<file path="src/rtl/tx_huge_pages_regs_pkg.sv">
// tx_hp_pkg: shared definitions for the huge-page BAR register receiver.
//   - TLP fmt/type codes for the accepted memory writes
//   - byte offsets of the register map inside the BAR
//   - byte-swap helper for payload dwords
//   - receive state enum and register-select record
package tx_hp_pkg;

  localparam logic [6:0]  FT_MWR32    = 7'b10_00000;
  localparam logic [6:0]  FT_MWR64    = 7'b11_00000;

  localparam logic [15:0] ADDR_BASE   = 16'h000;
  localparam logic [15:0] QW_BASE     = 16'h100;
  localparam logic [15:0] CMPL_LO     = 16'h180;
  localparam logic [15:0] CMPL_HI     = 16'h184;

  // trn_rrem_n value meaning only [63:32] carries data on the EOF beat
  localparam logic [7:0]  REM_HI_ONLY = 8'h0F;

  typedef enum logic [2:0] {
    ST_IDLE,
    ST_HDR3,
    ST_HDR4,
    ST_DATA,
    ST_DROP
  } state_t;

  typedef enum logic [1:0] {
    RK_NONE,
    RK_ADDR,
    RK_QW,
    RK_CMPL
  } reg_kind_t;

  typedef struct packed {
    reg_kind_t   kind;
    logic [4:0]  idx;   // page number for RK_ADDR / RK_QW
    logic        hi;    // upper dword of a 64-bit register
  } reg_sel_t;

  // TLP payload arrives big-endian per dword; registers hold little-endian.
  function automatic logic [31:0] bswap32(input logic [31:0] dw);
    return {dw[7:0], dw[15:8], dw[23:16], dw[31:24]};
  endfunction

endpackage

</file>
<file path="src/rtl/hp_status_ctl.sv">
// hp_status_ctl: one huge-page status flop.
//   i_clk    clock
//   i_reset  synchronous active-high reset (status -> 0)
//   i_set    unlock commit, sets status (wins over clear)
//   i_clr    page-consumed pulse from the DMA engine, clears status
//   o_status 1 while the page is owned by hardware
module hp_status_ctl (
  input  logic i_clk,
  input  logic i_reset,
  input  logic i_set,
  input  logic i_clr,
  output logic o_status
);

  logic r_status;

  always_ff @(posedge i_clk) begin
    if (i_reset) begin
      r_status <= 1'b0;
    end else if (i_set) begin
      r_status <= 1'b1;
    end else if (i_clr) begin
      r_status <= 1'b0;
    end
  end

  assign o_status = r_status;

endmodule

</file>
<file path="src/rtl/tx_huge_pages_regs.sv">
// tx_huge_pages_regs: TRN RX memory-write receiver for the TX huge-page registers.
//   trn_clk / reset            clock, synchronous active-high reset
//   trn_rd, trn_rrem_n         64-bit RX data (DW0 in [63:32]) and remainder
//   trn_rsof_n .. trn_rsrc_dsc_n, trn_rbar_hit_n, trn_rdst_rdy_n   RX framing (active-low)
//   huge_page_addr/qwords      per-page address and qword count, written by MWr
//   huge_page_status           per-page ownership, set on committed unlock
//   huge_page_free             per-page consumed pulse, clears status
//   completed_buffer_address   completion buffer address
// Register and completion dwords land as soon as their beat is accepted; unlocks
// (qword writes) are collected and only committed on a clean accepted EOF.
module tx_huge_pages_regs
  import tx_hp_pkg::*;
#(
  parameter int NUM_PAGES = 2,
  parameter int BAR_IDX   = 2,
  parameter int REG_AW    = 9
) (
  input  logic                      trn_clk,
  input  logic                      reset,
  input  logic [63:0]               trn_rd,
  input  logic [7:0]                trn_rrem_n,
  input  logic                      trn_rsof_n,
  input  logic                      trn_reof_n,
  input  logic                      trn_rsrc_rdy_n,
  input  logic                      trn_rsrc_dsc_n,
  input  logic [6:0]                trn_rbar_hit_n,
  input  logic                      trn_rdst_rdy_n,
  output logic [64*NUM_PAGES-1:0]   huge_page_addr,
  output logic [32*NUM_PAGES-1:0]   huge_page_qwords,
  output logic [NUM_PAGES-1:0]      huge_page_status,
  input  logic [NUM_PAGES-1:0]      huge_page_free,
  output logic [63:0]               completed_buffer_address
);

  state_t               r_state;
  logic [10:0]          r_rem;       // payload dwords still to be written
  logic [REG_AW-1:0]    r_off;       // byte offset of the next upper-lane dword
  logic [NUM_PAGES-1:0] r_pend;      // unlocks waiting for a clean EOF
  logic [63:0]          r_cmpl;

  logic                 w_acc, w_sof_hit, w_eof, w_dsc, w_lo_masked;
  logic [10:0]          w_len;
  logic [1:0]           w_we;
  logic [REG_AW-1:0]    w_off  [2];
  logic [31:0]          w_data [2];
  reg_sel_t             w_sel  [2];
  logic [NUM_PAGES-1:0] w_pend_set, w_unlock;
  logic                 w_unused;

  function automatic reg_sel_t decode_off(input logic [REG_AW-1:0] off);
    reg_sel_t s;
    int       o;
    o = int'(off);
    s = '{kind: RK_NONE, idx: 5'd0, hi: 1'b0};
    if (o >= int'(ADDR_BASE) && o < int'(QW_BASE)) begin
      if (((o - int'(ADDR_BASE)) >> 3) < NUM_PAGES) begin
        s.kind = RK_ADDR;
        s.idx  = 5'((o - int'(ADDR_BASE)) >> 3);
        s.hi   = o[2];
      end
    end else if (o >= int'(QW_BASE) && o < int'(CMPL_LO)) begin
      if (((o - int'(QW_BASE)) >> 2) < NUM_PAGES) begin
        s.kind = RK_QW;
        s.idx  = 5'((o - int'(QW_BASE)) >> 2);
      end
    end else if (o == int'(CMPL_LO)) begin
      s.kind = RK_CMPL;
    end else if (o == int'(CMPL_HI)) begin
      s.kind = RK_CMPL;
      s.hi   = 1'b1;
    end
    return s;
  endfunction

  assign w_acc       = !trn_rsrc_rdy_n && !trn_rdst_rdy_n;
  assign w_sof_hit   = !trn_rsof_n && !trn_rbar_hit_n[BAR_IDX];
  assign w_eof       = !trn_reof_n;
  assign w_dsc       = !trn_rsrc_dsc_n;
  assign w_lo_masked = w_eof && (trn_rrem_n == REM_HI_ONLY);
  assign w_len       = (trn_rd[41:32] == 10'd0) ? 11'd1024 : {1'b0, trn_rd[41:32]};
  assign w_unused    = ^trn_rbar_hit_n;

  // Two write lanes: lane 0 = upper dword (or the single HDR3 dword), lane 1 = lower.
  always_comb begin
    w_we       = '0;
    w_off[0]   = r_off;
    w_off[1]   = r_off + REG_AW'(4);
    w_data[0]  = bswap32(trn_rd[63:32]);
    w_data[1]  = bswap32(trn_rd[31:0]);
    w_pend_set = '0;
    case (r_state)
      ST_HDR3: begin
        // DW2 low two bits are reserved, keep the offset dword aligned
        w_off[0]  = {trn_rd[REG_AW+31:34], 2'b00};
        w_data[0] = bswap32(trn_rd[31:0]);
        w_we[0]   = w_acc && !w_lo_masked;
      end
      ST_DATA: begin
        w_we[0] = w_acc && (r_rem >= 11'd1);
        w_we[1] = w_acc && (r_rem >= 11'd2) && !w_lo_masked;
      end
      default: ;
    endcase
    for (int l = 0; l < 2; l++) begin
      w_sel[l] = decode_off(w_off[l]);
      for (int p = 0; p < NUM_PAGES; p++) begin
        if (w_we[l] && w_sel[l].kind == RK_QW && w_sel[l].idx == 5'(p)) begin
          w_pend_set[p] = 1'b1;
        end
      end
    end
    // A qword written on the EOF beat itself still counts toward this commit.
    w_unlock = (w_acc && w_eof && !w_dsc) ? (r_pend | w_pend_set) : '0;
  end

  always_ff @(posedge trn_clk) begin
    if (reset) begin
      r_state <= ST_IDLE;
      r_rem   <= '0;
      r_off   <= '0;
      r_pend  <= '0;
      r_cmpl  <= '0;
    end else begin
      for (int l = 0; l < 2; l++) begin
        if (w_we[l] && w_sel[l].kind == RK_CMPL) begin
          if (w_sel[l].hi) r_cmpl[63:32] <= w_data[l];
          else             r_cmpl[31:0]  <= w_data[l];
        end
      end
      if (w_acc) begin
        r_pend <= (w_eof || w_dsc) ? '0 : (r_pend | w_pend_set);
        if (w_dsc) begin
          r_state <= ST_IDLE;
        end else begin
          case (r_state)
            ST_IDLE: begin
              if (w_sof_hit && !w_eof) begin
                r_rem <= w_len;
                if (trn_rd[46])                      r_state <= ST_DROP;
                else if (trn_rd[62:56] == FT_MWR32)  r_state <= ST_HDR3;
                else if (trn_rd[62:56] == FT_MWR64)  r_state <= ST_HDR4;
                else                                 r_state <= ST_DROP;
              end
            end
            ST_HDR3: begin
              r_off   <= w_off[0] + REG_AW'(4);
              r_rem   <= r_rem - 11'd1;
              r_state <= w_eof ? ST_IDLE : ST_DATA;
            end
            ST_HDR4: begin
              r_off   <= {trn_rd[REG_AW-1:2], 2'b00};
              r_state <= w_eof ? ST_IDLE : ST_DATA;
            end
            ST_DATA: begin
              r_off <= r_off + REG_AW'(8);
              r_rem <= r_rem - {10'd0, w_we[0]} - {10'd0, w_we[1]};
              if (w_eof) r_state <= ST_IDLE;
            end
            ST_DROP: begin
              if (w_eof) r_state <= ST_IDLE;
            end
            default: r_state <= ST_IDLE;
          endcase
        end
      end
    end
  end

  assign completed_buffer_address = r_cmpl;

  genvar gi;
  generate
    for (gi = 0; gi < NUM_PAGES; gi++) begin : g_page
      logic [63:0] r_addr;
      logic [31:0] r_qw;

      always_ff @(posedge trn_clk) begin
        if (reset) begin
          r_addr <= '0;
          r_qw   <= '0;
        end else begin
          for (int l = 0; l < 2; l++) begin
            if (w_we[l] && w_sel[l].idx == 5'(gi)) begin
              if (w_sel[l].kind == RK_ADDR) begin
                if (w_sel[l].hi) r_addr[63:32] <= w_data[l];
                else             r_addr[31:0]  <= w_data[l];
              end else if (w_sel[l].kind == RK_QW) begin
                r_qw <= w_data[l];
              end
            end
          end
        end
      end

      assign huge_page_addr[64*gi +: 64]   = r_addr;
      assign huge_page_qwords[32*gi +: 32] = r_qw;

      hp_status_ctl u_status (
        .i_clk    (trn_clk),
        .i_reset  (reset),
        .i_set    (w_unlock[gi]),
        .i_clr    (huge_page_free[gi]),
        .o_status (huge_page_status[gi])
      );
    end
  endgenerate

endmodule
</file>
<file path="config.mk">
export PLATFORM = ihp-sg13g2
export DESIGN_NAME = tx_huge_pages_regs
export DESIGN_NICKNAME = d
export VERILOG_FILES = /design/src/rtl/tx_huge_pages_regs_pkg.sv /design/src/rtl/hp_status_ctl.sv /design/src/rtl/tx_huge_pages_regs.sv
export SDC_FILE = /design/constraint.sdc
export NUM_CORES = 1
export LEC_CHECK = 0
export BUFFER_PORTS_ARGS = -buffer_cell sg13g2_buf_2
export CORE_UTILIZATION = 50
export CTS_BUF_LIST = sg13g2_buf_16
export DETAILED_ROUTE_END_ITERATION = 8
export GPL_TIMING_DRIVEN = 0
export PLACE_DENSITY_LB_ADDON = 0.1
export SETUP_SLACK_MARGIN = 0.1
export SYNTH_ARGS = -nofsm -noshare
export SYNTH_HDL_FRONTEND = slang
export SYNTH_HIERARCHICAL = 1
export SYNTH_SLANG_ARGS = --single-unit
</file>
<file path="constraint.sdc">
create_clock -name trn_clk -period 1.7 [get_ports trn_clk]
set_input_delay 0.085 -clock trn_clk [delete_from_list [all_inputs] [get_ports trn_clk]]
set_output_delay 0.085 -clock trn_clk [all_outputs]
set_load 0.01 [all_outputs]
</file>
==> results of run 1 <==
[placed cells by master (no fill, tap or decap), types with 80 or more instances in the layout]
cell type,instances
nand2_1,116
nand2_2,134
a22oi_1,104
mux2_1,165
a21oi_1,104
buf_16,152
buf_2,390
buf_8,109
o21ai_1,185
buf_1,213
a21oi_2,92
inv_1,80
dfrbpq_1,280
tiehi,283
[cell families (layout without fill, tap and decap cells)]
kind of cell    Yosys count  after routing  share of synthesized area (%)
compound gates          506            506                           15.7
xor+xnor                 17             17                          0.794
buf+inv                 348            995                           12.5
flops                   283            283                           44.6
mux                     165            165                           9.63
other cells               3            283                         0.0700
simple gates            575            575                           16.7
[state kept, by name (all words and copies together), names as in the netlist]
register                  flops
completed_buffer_address     64
g_page.r_addr               128
g_page.r_qw                  64
g_page.u_status/o_status      2
r_off                         9
r_pend                        2
r_rem                        11
r_state                       3
[report_power, final]
group	internal, uW	total [uW]	switching [uW]
Clock	4280	6500	2220
Combinational	617	1430	813
Sequential	9060	9070	9.76
[worst min-delay path, cell delays in order]
cell	delay, ns
buf_2	0.10
nand3_1	0.05
a21oi_1	0.06
[timing repair]
action	in CTS	in global routing
pin swaps	92	158
resized for setup	411	280
endpoints found under the hold margin	2	0
hold buffers	3	0
setup buffers	104	48
setup endpoints to repair	279	280
[area by class of cell]
type                       count  area, um2  share of cell area (%)
inverter                      82        450                   0.980
clock buffer                  50       2270                    4.94
buffer                       266       4640                    10.1
timing repair buffer         597       8350                    18.2
multi-input combinational   1263      14300                    31.1
sequential                   283      13900                    30.2
tie                          283       2050                    4.47
[metal layers]
| layer | GRT usage, % | vias to the layer above | wire length (um) |
|---|---|---|---|
| Metal1 | - | 8324 | - |
| Metal4 | 0.933 | 13 | 8080 |
| Metal5 | 0.120 | - | 65 |
| Metal3 | 25.4 | 984 | 46100 |
| Metal2 | 36.9 | 8545 | 49400 |
[path summary, 6_finish.rpt]
| check | startpoint | to | slack, ns | depth (start not counted) |
|---|---|---|---|---|
| max | r_state[0]$_SDFFE_PP0P_ | completed_buffer_address[36]$_SDFF_PP0_ | -0.39 | 17 |
| max reg2reg | r_state[0]$_SDFFE_PP0P_ | completed_buffer_address[36]$_SDFF_PP0_ | -0.39 | 17 |
| min reg2reg | r_off[0]$_SDFFE_PP0P_ | r_off[0]$_SDFFE_PP0P_ | 0.28 | 1 |
| min | trn_rd[32] | r_rem[0]$_SDFFE_PP0P_ | 0.06 | 3 |
[per-stage QoR]
stage	TNS, ns	total power [uW]
after floorplan	0	9810
after global placement	-8.23	10100
after detailed placement	-243.64	10200
after CTS	-46.06	16700
after global routing	-84.05	17300
final	-68.56	17000
==> flow_metrics.env, run 1 <==
export IMPL_drt_pass1_iter_count=5
export IMPL_drc_errors=0
export IMPL_vias=17900
export IMPL_n_tap_cell=0
export IMPL_grt_overflow=0
export IMPL_critPathMaxStageDelay_ns=0.22
export IMPL_synth_area_leaders="dfrbpq_1 (45%), mux2_1 (9.6%), a21oi_1 (5.6%)"
export IMPL_setup_ws_ns=-0.387
export IMPL_grt_first_pass_wirelength_mm=141
export IMPL_cp_slowest_cell="a221oi_1"
export IMPL_synth_top_cell_area_share_pct=44.6
export IMPL_htree_levels=3
export IMPL_cp_end_kind="flop"
export IMPL_synth_area_leader_cell="dfrbpq_1"
export IMPL_grt_pass1_vias=17000
export IMPL_hold_viol=0
export IMPL_crit_fanout=8
export IMPL_die_h_um=284
export IMPL_drive_above_1_share_pct=34.2
export IMPL_timing_slew_headroom_pct=85.0
export IMPL_min_period_over_period_pct=123
export IMPL_dp_hpwl_mm=75.3
export IMPL_final_max_slew_viol_count=0
export IMPL_rsz0062_at_grt="true"
export IMPL_fin_nets=2909
export IMPL_worst_slew_pin_slew_ns=0.376
export IMPL_fill_cells=2526
export IMPL_dp_slack_ns=-1.39
export IMPL_diodes=0
export IMPL_wl_per_cell_um=36.7
export IMPL_critPathMostFrequentCell="buf_16"
export IMPL_ys_ff_latch=283
export IMPL_leakage_uw=1.43
export IMPL_path_class="reg2reg"
export IMPL_drtIter0Drc=1631
export IMPL_avgSynthCellArea_um2=16.4
export IMPL_io_pin_count=346
export IMPL_synthFlopType="dfrbpq_1"
export IMPL_portBuffers=299
export IMPL_yosys_warnings=5
export IMPL_violations="negative setup slack"
export IMPL_detail_route_antenna_nets=0
export IMPL_areaGrowthSynthToFinish_pct=47.7
export IMPL_drv_fanout=0
export IMPL_core_um2=61200
export IMPL_synth_cells=1897
export IMPL_wirelength_mm=104
export IMPL_worstPathCellList="buf_16 -> buf_16 -> nor2b_2 -> buf_8 -> buf_16 -> nand2_2 -> buf_8 -> buf_16 -> or4_1 -> a221oi_1 -> buf_2 -> and2_1 -> buf_8 -> buf_16 -> buf_16 -> o21ai_1 -> o21ai_1"
export IMPL_cts_buffer_depth=3
export IMPL_clock_latency_ns=0.27
export IMPL_final_cells=2824
export IMPL_viasPerCell=6.33
export IMPL_max_cap_violations=0
export IMPL_peakVddDrop_mv=9.60
export IMPL_cts_sinks=283
export IMPL_clkSlewWorstSetupHoldPaths_ns=0.03
export IMPL_synth_area_um2=31100
export IMPL_grt_max_degree=9
export IMPL_track_usage_pct=15.6
export IMPL_die_x_um=284
export IMPL_yosysUniqueCellTypes=41
export IMPL_numCtsBuffers=45
export IMPL_seq_area_frac_synth_pct=44.6
export IMPL_fin_util_pct=75.0
export IMPL_synth_most_common_cell="dfrbpq_1"
export IMPL_fmax_ghz=0.479
export IMPL_fin_worst_skew_ns=0.00545
export IMPL_period_minus_slack_ns=2.09
export IMPL_crit_required_ns=1.82
export IMPL_final_setup_viol_count=275
export IMPL_synth_common_cells="dfrbpq_1 (283), nand2_1 (219), a21oi_1 (192)"
export IMPL_p_per_area_nw_per_um2=370
export IMPL_place_congestion=0.555
export IMPL_cts_root_buf="buf_16"
export IMPL_hold_path_class="in2reg"
export IMPL_arrival_ns=2.21
export IMPL_cp_num_buf_inv=10
export IMPL_hold_slack_ns=0.0633
export IMPL_crit_path_start_kind="flop"
export IMPL_die_area_um2=80900
export IMPL_place_area_um2=36900
export IMPL_status="complete, but fails checks"
export IMPL_antenna_found_initial=0
export IMPL_dp_cells=2619
export IMPL_start_util_pct=50.8
export IMPL_postLayoutCellArea_um2=45900
export IMPL_row_count=65
export IMPL_critical_path_top_delay_family="buffers and inverters"
export IMPL_cts_tree="done"
Note: power is estimated with default switching activity, not from simulation.
==> run 2: changes to the inputs <==
--- a/config.mk
+++ b/config.mk
@@ -6,11 +6,12 @@
 export NUM_CORES = 1
 export LEC_CHECK = 0
 export BUFFER_PORTS_ARGS = -buffer_cell sg13g2_buf_2
+export CORE_MARGIN = 18
 export CORE_UTILIZATION = 50
 export CTS_BUF_LIST = sg13g2_buf_16
 export DETAILED_ROUTE_END_ITERATION = 8
 export GPL_TIMING_DRIVEN = 0
-export PLACE_DENSITY_LB_ADDON = 0.1
+export PLACE_DENSITY_LB_ADDON = 0.2
 export SETUP_SLACK_MARGIN = 0.1
 export SYNTH_ARGS = -nofsm -noshare
 export SYNTH_HDL_FRONTEND = slang
==> constraint.sdc (replaced) <==
create_clock -name trn_clk -period 1.7 [get_ports trn_clk]
set_input_delay 0.085 -clock trn_clk [delete_from_list [all_inputs] [get_ports trn_clk]]
set_output_delay 0.085 -clock trn_clk [all_outputs]
set_load 0.005 [all_outputs]
==> run 2 against run 1 <==
Compared with the run above:
- the run still ends with negative setup slack unresolved
- power is 0.44% lower
- clock power hardly changed
- combinational power is 6% lower
- design area is 2.4% lower
- wire length is 1.2% higher
- count of clock-buffer cells in the layout stayed put
- first-iteration DRC count is 7.2% lower
- setup slack worse by 0.085 ns
- non-clock buffer count is 21 lower
- utilization is 1.8 points lower
- maximum frequency is 3.9% lower
- critical endpoint is now completed_buffer_address[37]$_SDFF_PP0_
==> flow_metrics.env, run 2 (same netlist as run 1, synthesis figures left out) <==
export IMPL_status="complete, but fails checks"
export IMPL_violations="negative setup slack"
export IMPL_grt_first_pass_wirelength_mm=145
export IMPL_fin_nets=2888
export IMPL_regMostFlops="g_page.r_addr"
export IMPL_final_common_cell="buf_2"
export IMPL_p_total_uw=16900
export IMPL_hold_viol=0
export IMPL_drc_errors=0
export IMPL_detail_route_antenna_nets=0
export IMPL_hold_slack_ns=0.0592
export IMPL_leakage_uw=1.48
export IMPL_cp_slowest_cell="a221oi_1"
export IMPL_fin_util_pct=73.2
export IMPL_drtIter0Drc=1513
export IMPL_fin_worst_skew_ns=0.0113
export IMPL_htree_levels=3
export IMPL_portBuffers=299
export IMPL_cts_tree="done"
export IMPL_largest_reg_flops=128
export IMPL_critPathMostFrequentCell="buf_16"
export IMPL_path_class="reg2reg"
export IMPL_multiInputGateArea_um2=14000
export IMPL_viasPerCell=6.43
export IMPL_peakVddDrop_mv=9.54
export IMPL_crit_fanout=8
export IMPL_drive_above_1_share_pct=30.8
export IMPL_seqCellArea_um2=13900
export IMPL_rsz0062_at_grt="true"
export IMPL_diodes=0
export IMPL_io_pin_count=346
export IMPL_wl_per_cell_um=37.4
export IMPL_drt_pass1_iter_count=5
export IMPL_place_congestion=0.554
export IMPL_hp_start="trn_rd[32]"
export IMPL_cts_sinks=283
export IMPL_fill_cells=2591
export IMPL_postLayoutCellArea_um2=44800
export IMPL_timing_slew_headroom_pct=83.2
export IMPL_clock_latency_ns=0.27
export IMPL_place_area_um2=36900
export IMPL_rrSetupSlack_ns=-0.47
export IMPL_n_tap_cell=0
export IMPL_die_x_um=285
export IMPL_fmax_ghz=0.460
export IMPL_arrival_ns=2.30
export IMPL_antenna_found_initial=0
export IMPL_vias=18000
export IMPL_die_h_um=285
export IMPL_worstPathCellList="buf_16 -> buf_16 -> nor2b_2 -> buf_8 -> buf_16 -> buf_1 -> buf_2 -> and3_1 -> o21ai_1 -> a221oi_1 -> buf_2 -> and2_1 -> buf_8 -> buf_16 -> buf_16 -> o21ai_1 -> o21ai_1"
export IMPL_critPathMaxStageDelay_ns=0.24
export IMPL_drv_fanout=0
export IMPL_track_usage_pct=15.9
export IMPL_tns_ns=-76.13
export IMPL_min_period_over_period_pct=128
export IMPL_cp_end_kind="flop"
export IMPL_layout_common_cells="buf_2 (385), tiehi (283), dfrbpq_1 (280)"
export IMPL_max_cap_violations=0
export IMPL_crit_start="r_state[0]$_SDFFE_PP0P_"
export IMPL_crit_required_ns=1.83
export IMPL_wirelength_mm=105
export IMPL_cts_buffer_depth=3
export IMPL_grt_max_degree=9
export IMPL_cp_num_buf_inv=10
export IMPL_final_setup_viol_count=275
export IMPL_row_count=65
export IMPL_grt_pass1_vias=17200
export IMPL_die_area_um2=81500
export IMPL_worst_slew_pin_slew_ns=0.421
export IMPL_cts_root_buf="buf_16"
export IMPL_core_um2=61200
export IMPL_hold_path_class="in2reg"
export IMPL_areaGrowthSynthToFinish_pct=44.1
export IMPL_rr_startpoint="r_state[0]$_SDFFE_PP0P_"
export IMPL_grt_overflow=0
export IMPL_critical_path_top_delay_family="buffers and inverters"
export IMPL_crit_path_start_kind="flop"
export IMPL_p_per_area_nw_per_um2=378
export IMPL_dp_hpwl_mm=76.4
export IMPL_start_util_pct=50.8
export IMPL_period_minus_slack_ns=2.17
export IMPL_numCtsBuffers=45
export IMPL_setup_ws_ns=-0.472
export IMPL_clkSlewWorstSetupHoldPaths_ns=0.03
export IMPL_final_max_slew_viol_count=0
[run 2: worst register-to-register path, delay by kind of cell (launching register included)]
| family | cells | stage delay, ns |
|---|---|---|
| flops | 1 | 0.20 |
| compound gates | 4 | 0.55 |
| buf+inv | 10 | 0.91 |
| simple gates | 3 | 0.39 |
[run 2: layer usage]
metal   share of wire [%]  wire length (um)  track usage (%)  up-vias
Metal5               0.22               232           0.0127        -
Metal2                 48             50200             38.3     8586
Metal1                  -                 -                -     8270
Metal4                8.5              8930             1.53       39
Metal3                 43             45500             25.2     1117
[run 2: area by class of cell]
type / count / share of cell area, %
Multi-Input combinational cell: 1263 / 31.2
Sequential cell: 283 / 31.0
Timing Repair Buffer: 576 / 17.1
Buffer: 266 / 10.1
Clock buffer: 50 / 5.06
Tie cell: 283 / 4.58
Inverter: 82 / 1.00
[run 2: worst paths after layout]
kind	to	cells after the start
max	completed_buffer_address[37]$_SDFF_PP0_	17
min	r_rem[0]$_SDFFE_PP0P_	3
max reg2reg	completed_buffer_address[37]$_SDFF_PP0_	17
min reg2reg	r_off[0]$_SDFFE_PP0P_	1
[run 2: timing repair]
item                                    in CTS  in global routing
gates resized for setup                    456                 94
pin swaps                                  118                 66
setup buffers                              106                 25
hold buffers                                 3                  0
endpoints found under the hold margin        2                  0
endpoints found under the setup margin     278                279
[run 2: through the flow]
step                instances  setup WS [ns]
floorplan                2177          0.104
global placement         2476        -0.0751
detailed placement       2619          -1.37
CTS                      2778         -0.276
global route             2803         -0.530
finish                   2803         -0.472
[run 2: report_power, final]
| group | switching (uW) | internal (uW) |
|---|---|---|
| clock network | 2240 | 4280 |
| registers | 9.60 | 9060 |
| logic | 797 | 543 |
| total | 3040 | 13900 |
